--- src/rtl/operand_fetch.sv ---
// Issue-side operand reader: drives register-file read addresses, bypasses same-cycle
// writeback data, interlocks RAW/WAW hazards via a busy scoreboard, and registers operands.
module operand_fetch #(
    parameter int DATA_WIDTH    = 32,
    parameter int ADDRESS_WIDTH = 5,
    parameter int NUM_REGS      = 2**ADDRESS_WIDTH
) (
    input  logic                     clock,
    input  logic                     reset,
    input  logic                     flush,
    input  logic                     in_valid,
    output logic                     in_ready,
    input  logic [ADDRESS_WIDTH-1:0] in_rs1,
    input  logic [ADDRESS_WIDTH-1:0] in_rs2,
    input  logic [ADDRESS_WIDTH-1:0] in_rd,
    input  logic                     in_rd_we,
    output logic [ADDRESS_WIDTH-1:0] rf_read_addr1,
    output logic [ADDRESS_WIDTH-1:0] rf_read_addr2,
    input  logic [DATA_WIDTH-1:0]    rf_data1,
    input  logic [DATA_WIDTH-1:0]    rf_data2,
    input  logic                     wb_en,
    input  logic [ADDRESS_WIDTH-1:0] wb_addr,
    input  logic [DATA_WIDTH-1:0]    wb_data,
    output logic                     out_valid,
    input  logic                     out_ready,
    output logic [DATA_WIDTH-1:0]    out_op1,
    output logic [DATA_WIDTH-1:0]    out_op2,
    output logic [ADDRESS_WIDTH-1:0] out_rd,
    output logic                     out_rd_we
);

    localparam logic [ADDRESS_WIDTH-1:0] REG_ZERO  = {ADDRESS_WIDTH{1'b0}};
    localparam logic [DATA_WIDTH-1:0]    DATA_ZERO = {DATA_WIDTH{1'b0}};

    logic [NUM_REGS-1:0]      busy_r;
    logic                     out_valid_r;
    logic [DATA_WIDTH-1:0]    out_op1_r;
    logic [DATA_WIDTH-1:0]    out_op2_r;
    logic [ADDRESS_WIDTH-1:0] out_rd_r;
    logic                     out_rd_we_r;

    logic                     hazard_s;
    logic                     in_ready_s;
    logic                     accept_s;
    logic                     handshake_s;
    logic                     busy_set_s;
    logic [DATA_WIDTH-1:0]    op1_s;
    logic [DATA_WIDTH-1:0]    op2_s;

    function automatic logic wb_hit_f(
        input logic [ADDRESS_WIDTH-1:0] r,
        input logic                     en,
        input logic [ADDRESS_WIDTH-1:0] addr
    );
        return en && (addr == r) && (r != REG_ZERO);
    endfunction

    // A register is pending while a writer is in flight downstream (and not retiring
    // right now) or while a writer of it sits in the output stage.
    function automatic logic pending_f(
        input logic [ADDRESS_WIDTH-1:0] r,
        input logic [NUM_REGS-1:0]      busy,
        input logic                     en,
        input logic [ADDRESS_WIDTH-1:0] addr,
        input logic                     ov,
        input logic                     owe,
        input logic [ADDRESS_WIDTH-1:0] ord
    );
        return (r != REG_ZERO) &&
               ((busy[r] && !wb_hit_f(r, en, addr)) || (ov && owe && (ord == r)));
    endfunction

    assign rf_read_addr1 = in_rs1;
    assign rf_read_addr2 = in_rs2;
    assign in_ready      = in_ready_s;
    assign out_valid     = out_valid_r;
    assign out_op1       = out_op1_r;
    assign out_op2       = out_op2_r;
    assign out_rd        = out_rd_r;
    assign out_rd_we     = out_rd_we_r;

    // Hazard detection, handshakes and bypassed operand selection.
    always_comb begin
        hazard_s = pending_f(in_rs1, busy_r, wb_en, wb_addr, out_valid_r, out_rd_we_r, out_rd_r) ||
                   pending_f(in_rs2, busy_r, wb_en, wb_addr, out_valid_r, out_rd_we_r, out_rd_r) ||
                   (in_rd_we &&
                    pending_f(in_rd, busy_r, wb_en, wb_addr, out_valid_r, out_rd_we_r, out_rd_r));
        in_ready_s  = (!out_valid_r || out_ready) && !hazard_s && !flush;
        accept_s    = in_valid && in_ready_s;
        handshake_s = out_valid_r && out_ready && !flush;
        busy_set_s  = handshake_s && out_rd_we_r && (out_rd_r != REG_ZERO);

        if (in_rs1 == REG_ZERO) begin
            op1_s = DATA_ZERO;
        end else if (wb_hit_f(in_rs1, wb_en, wb_addr)) begin
            op1_s = wb_data;
        end else begin
            op1_s = rf_data1;
        end

        if (in_rs2 == REG_ZERO) begin
            op2_s = DATA_ZERO;
        end else if (wb_hit_f(in_rs2, wb_en, wb_addr)) begin
            op2_s = wb_data;
        end else begin
            op2_s = rf_data2;
        end
    end

    // Output stage: flush kills valid only, leaving the data registers as they were.
    always_ff @(posedge clock or negedge reset) begin
        if (!reset) begin
            out_valid_r <= 1'b0;
            out_op1_r   <= DATA_ZERO;
            out_op2_r   <= DATA_ZERO;
            out_rd_r    <= REG_ZERO;
            out_rd_we_r <= 1'b0;
        end else if (flush) begin
            out_valid_r <= 1'b0;
        end else if (accept_s) begin
            out_valid_r <= 1'b1;
            out_op1_r   <= op1_s;
            out_op2_r   <= op2_s;
            out_rd_r    <= in_rd;
            out_rd_we_r <= in_rd_we;
        end else if (out_valid_r && out_ready) begin
            out_valid_r <= 1'b0;
        end else begin
            out_valid_r <= out_valid_r;
        end
    end

    // Busy scoreboard: set on hand-off of a writer, cleared on its writeback; set wins.
    always_ff @(posedge clock or negedge reset) begin
        if (!reset) begin
            busy_r <= {NUM_REGS{1'b0}};
        end else begin
            busy_r[0] <= 1'b0;
            for (int i = 1; i < NUM_REGS; i++) begin
                if (busy_set_s && (out_rd_r == ADDRESS_WIDTH'(i))) begin
                    busy_r[i] <= 1'b1;
                end else if (wb_en && (wb_addr == ADDRESS_WIDTH'(i))) begin
                    busy_r[i] <= 1'b0;
                end else begin
                    busy_r[i] <= busy_r[i];
                end
            end
        end
    end

endmodule

--- config.mk ---
export PLATFORM = asap7
export DESIGN_NAME = operand_fetch
export DESIGN_NICKNAME = d
export VERILOG_FILES = /design/src/rtl/operand_fetch.sv
export SDC_FILE = /design/constraint.sdc
export NUM_CORES = 1
export LEC_CHECK = 0
export ABC_AREA = 1
export BUFFER_PORTS_ARGS = -buffer_cell BUFx4_ASAP7_75t_R
export CORE_MARGIN = 1
export CORE_UTILIZATION = 50
export CORNER = TC
export CTS_BUF_LIST = BUFx8_ASAP7_75t_R
export CTS_CLUSTER_DIAMETER = 8
export DETAILED_ROUTE_END_ITERATION = 7
export HOLD_SLACK_MARGIN = 10.0
export PLACE_DENSITY = 0.76
export SLEW_MARGIN = 30
export SYNTH_ARGS = -nofsm -noshare
export SYNTH_HDL_FRONTEND = slang
export SYNTH_SLANG_ARGS = --single-unit
--- constraint.sdc ---
# times in ps, capacitances in fF
create_clock -name clock -period 357 [get_ports clock]
set_input_delay 53.55 -clock clock [delete_from_list [all_inputs] [get_ports clock]]
set_output_delay 53.55 -clock clock [all_outputs]
set_load 2 [all_outputs]
==> flow_summary.yaml, run 1 <==
worst_setup_path:
  crit_path_end_kind: "register"
  r2r_slack_ps: -29
  path_class: "register to register"
  crit_required_ps: 395
  r2r-start: "out_rd[0]"
  crit_start: "out_rd[0]"
  cp_max_fo: 7
  r2r_end: "out_op1[1]"
  arrival_ps: 424
  r2r_cells: 14
  startpoint_type: "register"
clock_network:
  cts_buffers: 9
  cts_sinks: 102
  insertion_delay_ps: 58
  cts-htree-levels: 3
  root_buffer: "BUFx8"
  cts.clk_slew.worst_paths_ps: 24
  cts.path.max_buffers: 2
  tritoncts: "built"
sta:
  tightestPinTransition_ps: 185
  setup_tns_ps: -1745
  slew_violations: 0
  setup_ws_ps: -29.1
  final_hold_viol_count: 0
  fmax_mhz: 2590
  final.period_utilization_pct: 108
  grt_setup_unrepaired: "yes"
  fin_crit_ps: 386
  finClkSkew_ps: 4.92
  max_slew_margin_pct: 42.2
  setup_viol: 72
die:
  initial_core_util_pct: 50.4
  rows: 62
  die_x_um: 18.8
  core_area_um2: 281
  die_area_um2: 354
  fp.dieH_um: 18.8
  boundaryPins: 205
final_layout:
  fin_nets: 1502
  layout_common_cells: "BUFx4, INVx1, DFFASRHQNx1, TIEHIx1, OAI21x1"
  final_common_cell: "BUFx4"
  n_antenna_cell: 0
  stdcell_count: 1508
  drive_above_1_share_pct: 39.8
  stdcell_area_um2: 179
  n_fill_cell: 1401
  final_core_util_pct: 63.6
  syn_to_final_growth_pct: 26.3
global_route:
  grtUsageTotal_pct: 12.7
  grt.busiest_layer: "M2"
  use_m3_pct: 25.1
  gr-usage-m4_pct: 3.02
  overflow: 0
  grt_pass1_wl_mm: 5.77
  use_m2_pct: 30.7
  grt_max_degree: 68
  grt_pass1_vias: 10160
placement:
  place_congestion: 0.603
  placed_cell_area_um2: 172
  place_hpwl_mm: 2.81
  dp.cells: 1470
  port_buffers: 204
routing:
  via_per_inst: 7.58
  wl_per_cell_um: 2.48
  drt-total-wl_mm: 3.75
  detail-route-antenna-nets: 0
  via_count: 11436
  post-route-drc-count: 0
  first_iter_violations: 474
  first_pass_iters: 4
synth:
  yosysUniqueCellTypes: 37
  synth_warnings: 1
  syn_area_per_cell_um2: 0.137
  yosysSeqAreaShare_pct: 27.3
  synthesis.instances: 1037
  ys_ff_latch: 102
  syn-cell-area_um2: 142
pwr:
  p_leak_nw: 141
  vdd_ir_drop_max_uv: 2460
  powerDensity_mw_per_mm2: 7640
hold_path:
  hold_path.class: "primary input to async pin"
outcome:
  outcome: "complete, but fails checks"
  violations: "negative setup slack"
job:
  max-cap-violations: 0
kinds of logic (layout without fill, tap and decap cells):
kind of cell	count (synthesis)	count (layout)	share of synthesized area (%)
simple gates	403	403	38.0
compound gates	266	266	20.5
buf+inv	245	491	11.9
flops	102	102	27.3
xor+xnor	20	20	2.29
other cells	1	102	0.0309
metal layers:
layer  routed length, µm  vias to the layer above
M1                     -                     4053
M3                  1820                     1003
M7                     0                        -
M4                   474                      163
M5                   160                        2
M6                     0                        2
M2                  1290                     6213
worst max path at each step:
stage / cells after the start / to
after detailed placement: 15 / out_op1[17]
after CTS: 9 / in_ready
after floorplan: 12 / in_ready
final: 14 / out_op1[1]
after global routing: 14 / out_op1[1]
after global placement: 15 / out_op1[17]
through the flow:
step	hold WS (ps)	setup slack, ps	power, W
6_report	14.2	-29.1	0.00137
5_1_grt	18.6	-40.9	0.00141
4_1_cts	20.7	-33.1	0.00136
3_5_place_dp	66.3	-38.4	0.00111
3_3_place_gp	66.1	-34.5	0.00110
2_1_floorplan	32.4	-7.48	0.000875
critical path: stages (launching register included):
cell and delay [ps]:
DFFASRHQNx1 65, BUFx3 26, XOR2x2 33, NAND2x1 9
OR4x1 38, NOR2x1 17, AOI21x1 11, OAI21x1 27
BUFx3 27, INVx3 8, NAND2x2 22, BUFx6f 30
BUFx16f 23, OAI21x1 13, NAND2x2 12
area by class of cell:
| type | count | area, µm² | area share [%] |
|---|---|---|---|
| Tap cell | 124 | 3.62 | 2.02 |
| Clock inverter | 7 | 1.06 | 0.595 |
| Multi-Input combinational cell | 689 | 86.4 | 48.3 |
| Inverter | 134 | 6.04 | 3.38 |
| Sequential cell | 102 | 38.7 | 21.6 |
| Tie cell | 102 | 4.46 | 2.50 |
| Timing Repair Buffer | 341 | 37.0 | 20.7 |
| Clock buffer | 9 | 1.57 | 0.881 |
flip-flops by register name, indices dropped and copies added (netlist names):
| signal | flops |
|---|---|
| out_op2 | 32 |
| out_op1 | 32 |
| out_rd | 5 |
| out_rd_we | 1 |
| busy_r | 31 |
| out_valid | 1 |
cells in the mapped netlist:
master	n	area, µm²
NAND3x1	27	4.33
OR3x1	35	3.06
OAI21x1	100	11.7
OR4x1	2	0.204
AO22x1	5	0.656
AND5x1	31	3.62
NOR3x1	1	0.160
DFFASRHQNx1	102	38.7
TIEHIx1	1	0.0437
XNOR2x2	12	1.92
NOR3x2	1	0.292
BUFx12f	9	2.36
BUFx5	2	0.233
INVx5	1	0.102
OA21x2	5	0.510
AOI22x1	1	0.146
NOR2x2	2	0.292
NAND3x2	49	14.3
INVx2	4	0.233
XOR2x2	6	0.962
AND3x1	37	3.24
BUFx4f	1	0.117
AOI21x1	50	5.83
BUFx3	11	0.962
BUFx2	77	5.61
XOR2x1	2	0.350
AOI211x1	1	0.175
AO21x1	72	6.30
OA211x2	32	3.73
INVx1	129	5.64
NOR2x1	38	3.32
NAND2x2	72	10.5
BUFx6f	11	1.60
NAND2x1	67	5.86
AND4x1	2	0.204
AND2x2	6	0.525
OR5x1	33	3.85
power by group:
group	internal [W]	switching [W]	total, W
combinational	0.000325	0.000417	0.000742
sequential	0.000357	0.0000305	0.000388
clock	0.0000982	0.000137	0.000236
what timing repair did:
item                       4_1_cts  5_1_grt
setup buffers                    9        5
cloned                           8        1
hold endpoints to repair         6        0
resized for setup               25        5
setup endpoints to repair       71       72
hold buffers                     1        0
pin swaps                        7        3
Note: power is estimated with default switching activity, not from simulation.
==> run 2, diff against run 1 <==
--- a/config.mk
+++ b/config.mk
@@ -5,7 +5,6 @@
 export SDC_FILE = /design/constraint.sdc
 export NUM_CORES = 1
 export LEC_CHECK = 0
-export ABC_AREA = 1
 export BUFFER_PORTS_ARGS = -buffer_cell BUFx4_ASAP7_75t_R
 export CORE_MARGIN = 1
 export CORE_UTILIZATION = 50
@@ -14,7 +13,7 @@
 export CTS_CLUSTER_DIAMETER = 8
 export DETAILED_ROUTE_END_ITERATION = 7
 export HOLD_SLACK_MARGIN = 10.0
-export PLACE_DENSITY = 0.76
+export PLACE_DENSITY = 0.78
 export SLEW_MARGIN = 30
 export SYNTH_ARGS = -nofsm -noshare
 export SYNTH_HDL_FRONTEND = slang
==> run 2 against run 1 <==
The run still ends with negative setup slack unresolved. Sequential share of layout area is 4.9 points higher. Die area fell by 19%. Sequential power up 55%. Power up 30%. Area after synthesis down 21%. Non-clock buffer count down 46. Critical endpoint is now in_ready. Largest power group unchanged.
==> flow_summary.yaml, run 2 <==
outcome:
  outcome: "complete, but fails checks"
  violations: "negative setup slack"
final_layout:
  syn_to_final_growth_pct: 30.3
  final_common_cell: "BUFx4"
  layout_common_cells: "BUFx4, INVx1, OA21x2"
  n_fill_cell: 1195
  stdcell_area_um2: 146
  n_antenna_cell: 0
  drive_above_1_share_pct: 46.3
  final_core_util_pct: 66.0
  fin_nets: 1348
clock_network:
  cts-htree-levels: 3
  cts_buffers: 9
  cts_sinks: 102
  root_buffer: "BUFx8"
  cts.path.max_buffers: 2
  insertion_delay_ps: 57
  cts.clk_slew.worst_paths_ps: 21
  tritoncts: "built"
synth:
  synth_xor_area_share_pct: 3.87
  yosys.area_share.simple_pct: 25.5
  syn_area_per_cell_um2: 0.124
  syn-cell-area_um2: 112
  yosysUniqueCellTypes: 34
  synth.area.top_cells: "DFFASRHQNx1, OA21x2, AND2x2"
  async_flop_share_pct: 100
  synth-compound-area-share_pct: 25.5
  yosysSeqAreaShare_pct: 34.5
  synth_largest_area_cell: "DFFASRHQNx1"
  synth_comb_area_leader: "compound AO/OA/AOI/OAI gates"
  synth_top_area_share_pct: 34.5
  synth_fa_ha_area_share_pct: 0
  synthesis.instances: 905
  synth_warnings: 1
  synth_common_cells: "INVx1, OA21x2, DFFASRHQNx1, AND2x2, AO21x1"
  yosysMostFrequentCell: "INVx1"
  ys_ff_latch: 102
  yosys_most_used_dff: "DFFASRHQNx1"
global_route:
  grt_max_degree: 50
  gr-usage-m4_pct: 3.46
  overflow: 0
  grt_pass1_wl_mm: 4.90
  use_m3_pct: 28.1
  grtUsageTotal_pct: 13.6
  grt.busiest_layer: "M2"
  use_m2_pct: 31.5
  grt_pass1_vias: 8872
placement:
  placed_cell_area_um2: 141
  place_congestion: 0.612
  port_buffers: 204
  place_hpwl_mm: 2.54
die:
  die_area_um2: 288
  die_x_um: 17.0
  boundaryPins: 205
  rows: 55
  fp.dieH_um: 17.0
  core_area_um2: 221
  initial_core_util_pct: 50.6
routing:
  first_iter_violations: 276
  drt-total-wl_mm: 3.29
  via_count: 10058
  post-route-drc-count: 0
  wl_per_cell_um: 2.45
  first_pass_iters: 4
  via_per_inst: 7.51
  detail-route-antenna-nets: 0
worst_setup_path:
  crit_required_ps: 303
  slowest_stage: "DFFASRHQNx1"
  path_cells: "XOR2x2 -> AND5x1 -> AO221x1 -> OR3x1 -> AO221x2 -> NOR3x1 -> BUFx6f"
  crit_path_end_kind: "primary output"
  arrival_ps: 329
  cp_max_fo: 4
  startpoint_type: "register"
  path_class: "register to primary output"
  slowest_delay_ps: 79
pwr:
  p_comb_share_pct: 52.8
  p_sw_share_pct: 35.1
  p_sw_w: 0.000622
  p_int_w: 0.00115
  vdd_ir_drop_max_uv: 4490
  p_seq_share_pct: 33.9
  p_leak_nw: 116
  powerDensity_mw_per_mm2: 12100
  pwr-share-clk_pct: 13.4
sta:
  slew_violations: 0
  setup_ws_ps: -25.3
  max_slew_margin_pct: 63.7
  grt_setup_unrepaired: "yes"
  final.period_utilization_pct: 107
  setup_tns_ps: -1162
  tightestPinTransition_ps: 116
  fin_crit_ps: 382
  finClkSkew_ps: 4.68
  final_hold_viol_count: 0
  setup_viol: 72
  fmax_mhz: 2620
hold_path:
  hold_path.class: "primary input to async pin"
job:
  max-cap-violations: 0
[run 2: cell count changes in the layout (fill, tap and decap cells not counted), sizes merged, moves of 44 or more]
cell and change:
BUF -44, AOI21 -46, NAND3 -75, OR4 +71
OAI21 -74, NAND2 -111, AND2 +93, OA21 +99
[run 2: cell type report]
cell class                      instances  area, µm²  area share [%]
Multi-Input combinational cell        606       61.5            42.1
Timing Repair Buffer                  295       30.7            21.1
Inverter                              109       4.77            3.27
Clock buffer                           11       1.92            1.32
Tie cell                              102       4.46            3.06
Tap cell                              110       3.21            2.20
Clock inverter                          5      0.714           0.489
Sequential cell                       102       38.7            26.5
[run 2: path summary, 6_finish.rpt]
path,from,depth (start not counted),to,slack [ps]
hold reg to reg,busy_r[6],2,busy_r[6],69
setup reg to reg,out_rd[1],10,out_op1[12],-19
max in group asynchronous,reset,3,out_op1[29],235
min in group clock,flush,3,out_valid,35
setup / recovery,out_rd[1],7,in_ready,-25
hold / removal,reset,2,out_op2[26],22
[run 2: kinds of logic (layout without fill, tap and decap cells)]
logic type	count (synthesis)	in the layout
buf+inv	196	420
simple gates	308	308
xor+xnor	27	27
flops	102	102
other cells	1	102
compound gates	271	271
[run 2: repair_timing]
item,in CTS,in global routing
setup buffers,6,3
resized for setup,14,4
cloned,3,1
pin swaps,7,0
hold endpoints to repair,3,0
hold buffers,1,0
setup endpoints to repair,38,72
[run 2: stage by stage]
stage,worst slack (ps),cells,hold WS (ps),power (W)
finish,-25.3,1340,22.1,0.00177
global route,-34.9,1340,20.4,0.00182
CTS,-24.6,1336,21.7,0.00177
detailed placement,-44.5,1310,69.0,0.00153
global placement,-40.5,1310,68.3,0.00152
floorplan,-10.1,1006,32.4,0.00117
[run 2: critical path: cells and delay by family (launching register included)]
kind | cells | cell delay (ps)
flip-flops | 1 | 79
buffers and inverters | 1 | 20
AO/OA/AOI/OAI | 2 | 68
XOR/XNOR | 1 | 35
AND/OR/NAND/NOR | 3 | 68
[run 2: power groups by stage]
stage	registers, W	logic, W	clock network, W
floorplan	0.000592	0.000582	0
global placement	0.000608	0.000911	0
detailed placement	0.000611	0.000916	0
CTS	0.000600	0.000932	0.000239
global route	0.000607	0.000968	0.000248
finish	0.000601	0.000936	0.000237
[run 2: per-layer routing]
layer  wire length, µm  part of all wire (%)
M2                1080                    33
M3                1620                    49
M4                 470                    14
M5                 126                   3.8
M6                   0                     0
M7                   0                     0
==> run 3, diff against run 2 <==
--- a/config.mk
+++ b/config.mk
@@ -7,13 +7,13 @@
 export LEC_CHECK = 0
 export BUFFER_PORTS_ARGS = -buffer_cell BUFx4_ASAP7_75t_R
 export CORE_MARGIN = 1
-export CORE_UTILIZATION = 50
+export CORE_UTILIZATION = 51
 export CORNER = TC
 export CTS_BUF_LIST = BUFx8_ASAP7_75t_R
 export CTS_CLUSTER_DIAMETER = 8
 export DETAILED_ROUTE_END_ITERATION = 7
 export HOLD_SLACK_MARGIN = 10.0
-export PLACE_DENSITY = 0.78
+export PLACE_DENSITY = 0.79
 export SLEW_MARGIN = 30
 export SYNTH_ARGS = -nofsm -noshare
 export SYNTH_HDL_FRONTEND = slang
==> run 3 against run 2 <==
The flow still finishes with violations (negative setup slack). Sequential cell count is the same. Clock skew shrank 0.17 ps. Cell count grew 0.37%. Fmax shrank 1.4%. Sequential share of layout area shrank 0.058 points. Setup slack lost 5.6 ps. Non-clock buffer count grew 8. Via count grew 1.5%. Power shrank 0.20%. Utilization grew 2.1 points. Die area shrank 1.7%. Largest cell class unchanged.
==> flow_summary.yaml, run 3 (synthesis gave the netlist of run 2 again) <==
worst_setup_path:
  path_class: "register to register"
  slowest_delay_ps: 68
  crit_top_cell: "BUFx3"
  arrival_ps: 427
  path_cells: "BUFx3 -> XOR2x2 -> AND5x1 -> AO221x1 -> OR3x1 -> AO221x2 -> BUFx3 -> NOR3x2 -> BUFx6f -> BUFx12f -> OA21x2"
  cp_max_fo: 23
  slowest_stage: "DFFASRHQNx1"
  crit_family: "buffers and inverters"
  crit_required_ps: 396
  startpoint_type: "register"
  worst-path-buf-inv: 4
  crit_path_end_kind: "register"
die:
  die_x_um: 16.8
  die_area_um2: 283
  rows: 54
  fp.dieH_um: 16.8
  core_area_um2: 215
  boundaryPins: 205
  initial_core_util_pct: 52.1
placement:
  port_buffers: 204
  place_congestion: 0.590
  placed_cell_area_um2: 142
  place_hpwl_mm: 2.54
  pre_cts_ws_ps: -42.8
pwr:
  vdd_ir_drop_max_uv: 3960
  powerDensity_mw_per_mm2: 12100
  finalPower_w: 0.00177
  p_leak_nw: 116
final_layout:
  fin_nets: 1356
  stdcell_area_um2: 146
  final_common_cell: "BUFx4"
  layout_common_cells: "BUFx4, INVx1, OA21x2"
  n_antenna_cell: 0
  syn_to_final_growth_pct: 30.6
  drive_above_1_share_pct: 46.6
routing:
  post-route-drc-count: 0
  via_per_inst: 7.59
  first_pass_iters: 4
  via_count: 10207
  wl_per_cell_um: 2.42
  first_iter_violations: 291
  drt-total-wl_mm: 3.26
  detail-route-antenna-nets: 0
sta:
  setup_viol: 72
  finClkSkew_ps: 4.50
  max_slew_margin_pct: 53.4
  final_hold_viol_count: 0
  whs_ps: 25.1
  final.period_utilization_pct: 109
  fmax_mhz: 2580
  grt_setup_unrepaired: "yes"
  tightestPinTransition_ps: 149
  setup_ws_ps: -30.9
  setup_tns_ps: -1613
  fin_crit_ps: 388
  slew_violations: 0
clock_network:
  tritoncts: "built"
  root_buffer: "BUFx8"
  insertion_delay_ps: 57
  cts-htree-levels: 3
  cts_buffers: 9
  cts.clk_slew.worst_paths_ps: 21
  cts.path.max_buffers: 2
  cts_sinks: 102
outcome:
  violations: "negative setup slack"
  outcome: "complete, but fails checks"
global_route:
  grtUsageTotal_pct: 13.7
  grt_max_degree: 50
  overflow: 0
  grt_pass1_wl_mm: 4.86
  grt_pass1_vias: 8894
hold_path:
  hold_path.class: "primary input to async pin"
job:
  max-cap-violations: 0
[run 3: changes by cell type in the layout (fill, tap and decap cells not counted), sizes merged]
cell	previous run	this run
INV	113	114
BUF	306	313
CKINVDC	1	0
[run 3: area by class of cell]
cell class              instances  area, µm²
well taps                     108       3.15
repair buffers                303       31.4
clock buffers                  10       1.75
multi-input cells             606       61.6
inverters                     109       4.77
clock inverters                 5      0.437
flip-flops and latches        102       38.7
fillers                      1168       68.6
tie cells                     102       4.46
[run 3: worst reg2reg max path: stages, from the launching register on]
cell	delay, ps
DFFASRHQNx1	68
BUFx3	26
XOR2x2	25
AND5x1	21
AO221x1	27
OR3x1	27
AO221x2	44
BUFx3	31
NOR3x2	23
BUFx6f	24
BUFx12f	20
OA21x2	33
[run 3: path summary, 6_finish.rpt]
| kind | slack (ps) | endpoint | depth (start not counted) | start |
|---|---|---|---|---|
| max | -31 | out_rd[2] | 11 | out_rd[1] |
| min reg2reg | 69 | busy_r[10] | 2 | busy_r[10] |
| max reg2reg | -31 | out_rd[2] | 11 | out_rd[1] |
| min in group clock | 33 | out_valid | 3 | flush |
| min | 25 | out_op2[19] | 2 | reset |
| max in group asynchronous | 222 | out_op2[14] | 3 | reset |
[run 3: per-stage QoR]
stage	std cells	util, %
CTS	1338	67.7
finish	1345	68.1
detailed placement	1316	66.2
global route	1345	68.1
global placement	1316	66.2
floorplan	1006	-
[run 3: power breakdown]
part / leakage (nW) / switching (W) / internal, W
clock network: 2.90 / 0.000121 / 0.000103
registers: 18.3 / 0.0000680 / 0.000528
logic: 94.9 / 0.000430 / 0.000520
total: 116 / 0.000619 / 0.00115
[run 3: repair_timing]
action	CTS	global route
resized for setup	11	4
pin swaps	4	1
cloned	2	1
endpoints found under the setup margin	26	72
hold buffers	0	1
hold endpoints to repair	0	1
setup buffers	5	5
[run 3: per-layer routing]
metal / routed length (µm) / vias up / global-route usage, %
M5: 124 / 6 / 3.76
M1: - / 3650 / -
M7: 0 / - / 0
M2: 1090 / 5418 / 32.3
M3: 1570 / 982 / 27.0
M4: 469 / 151 / 3.82
M6: 2 / 0 / 0
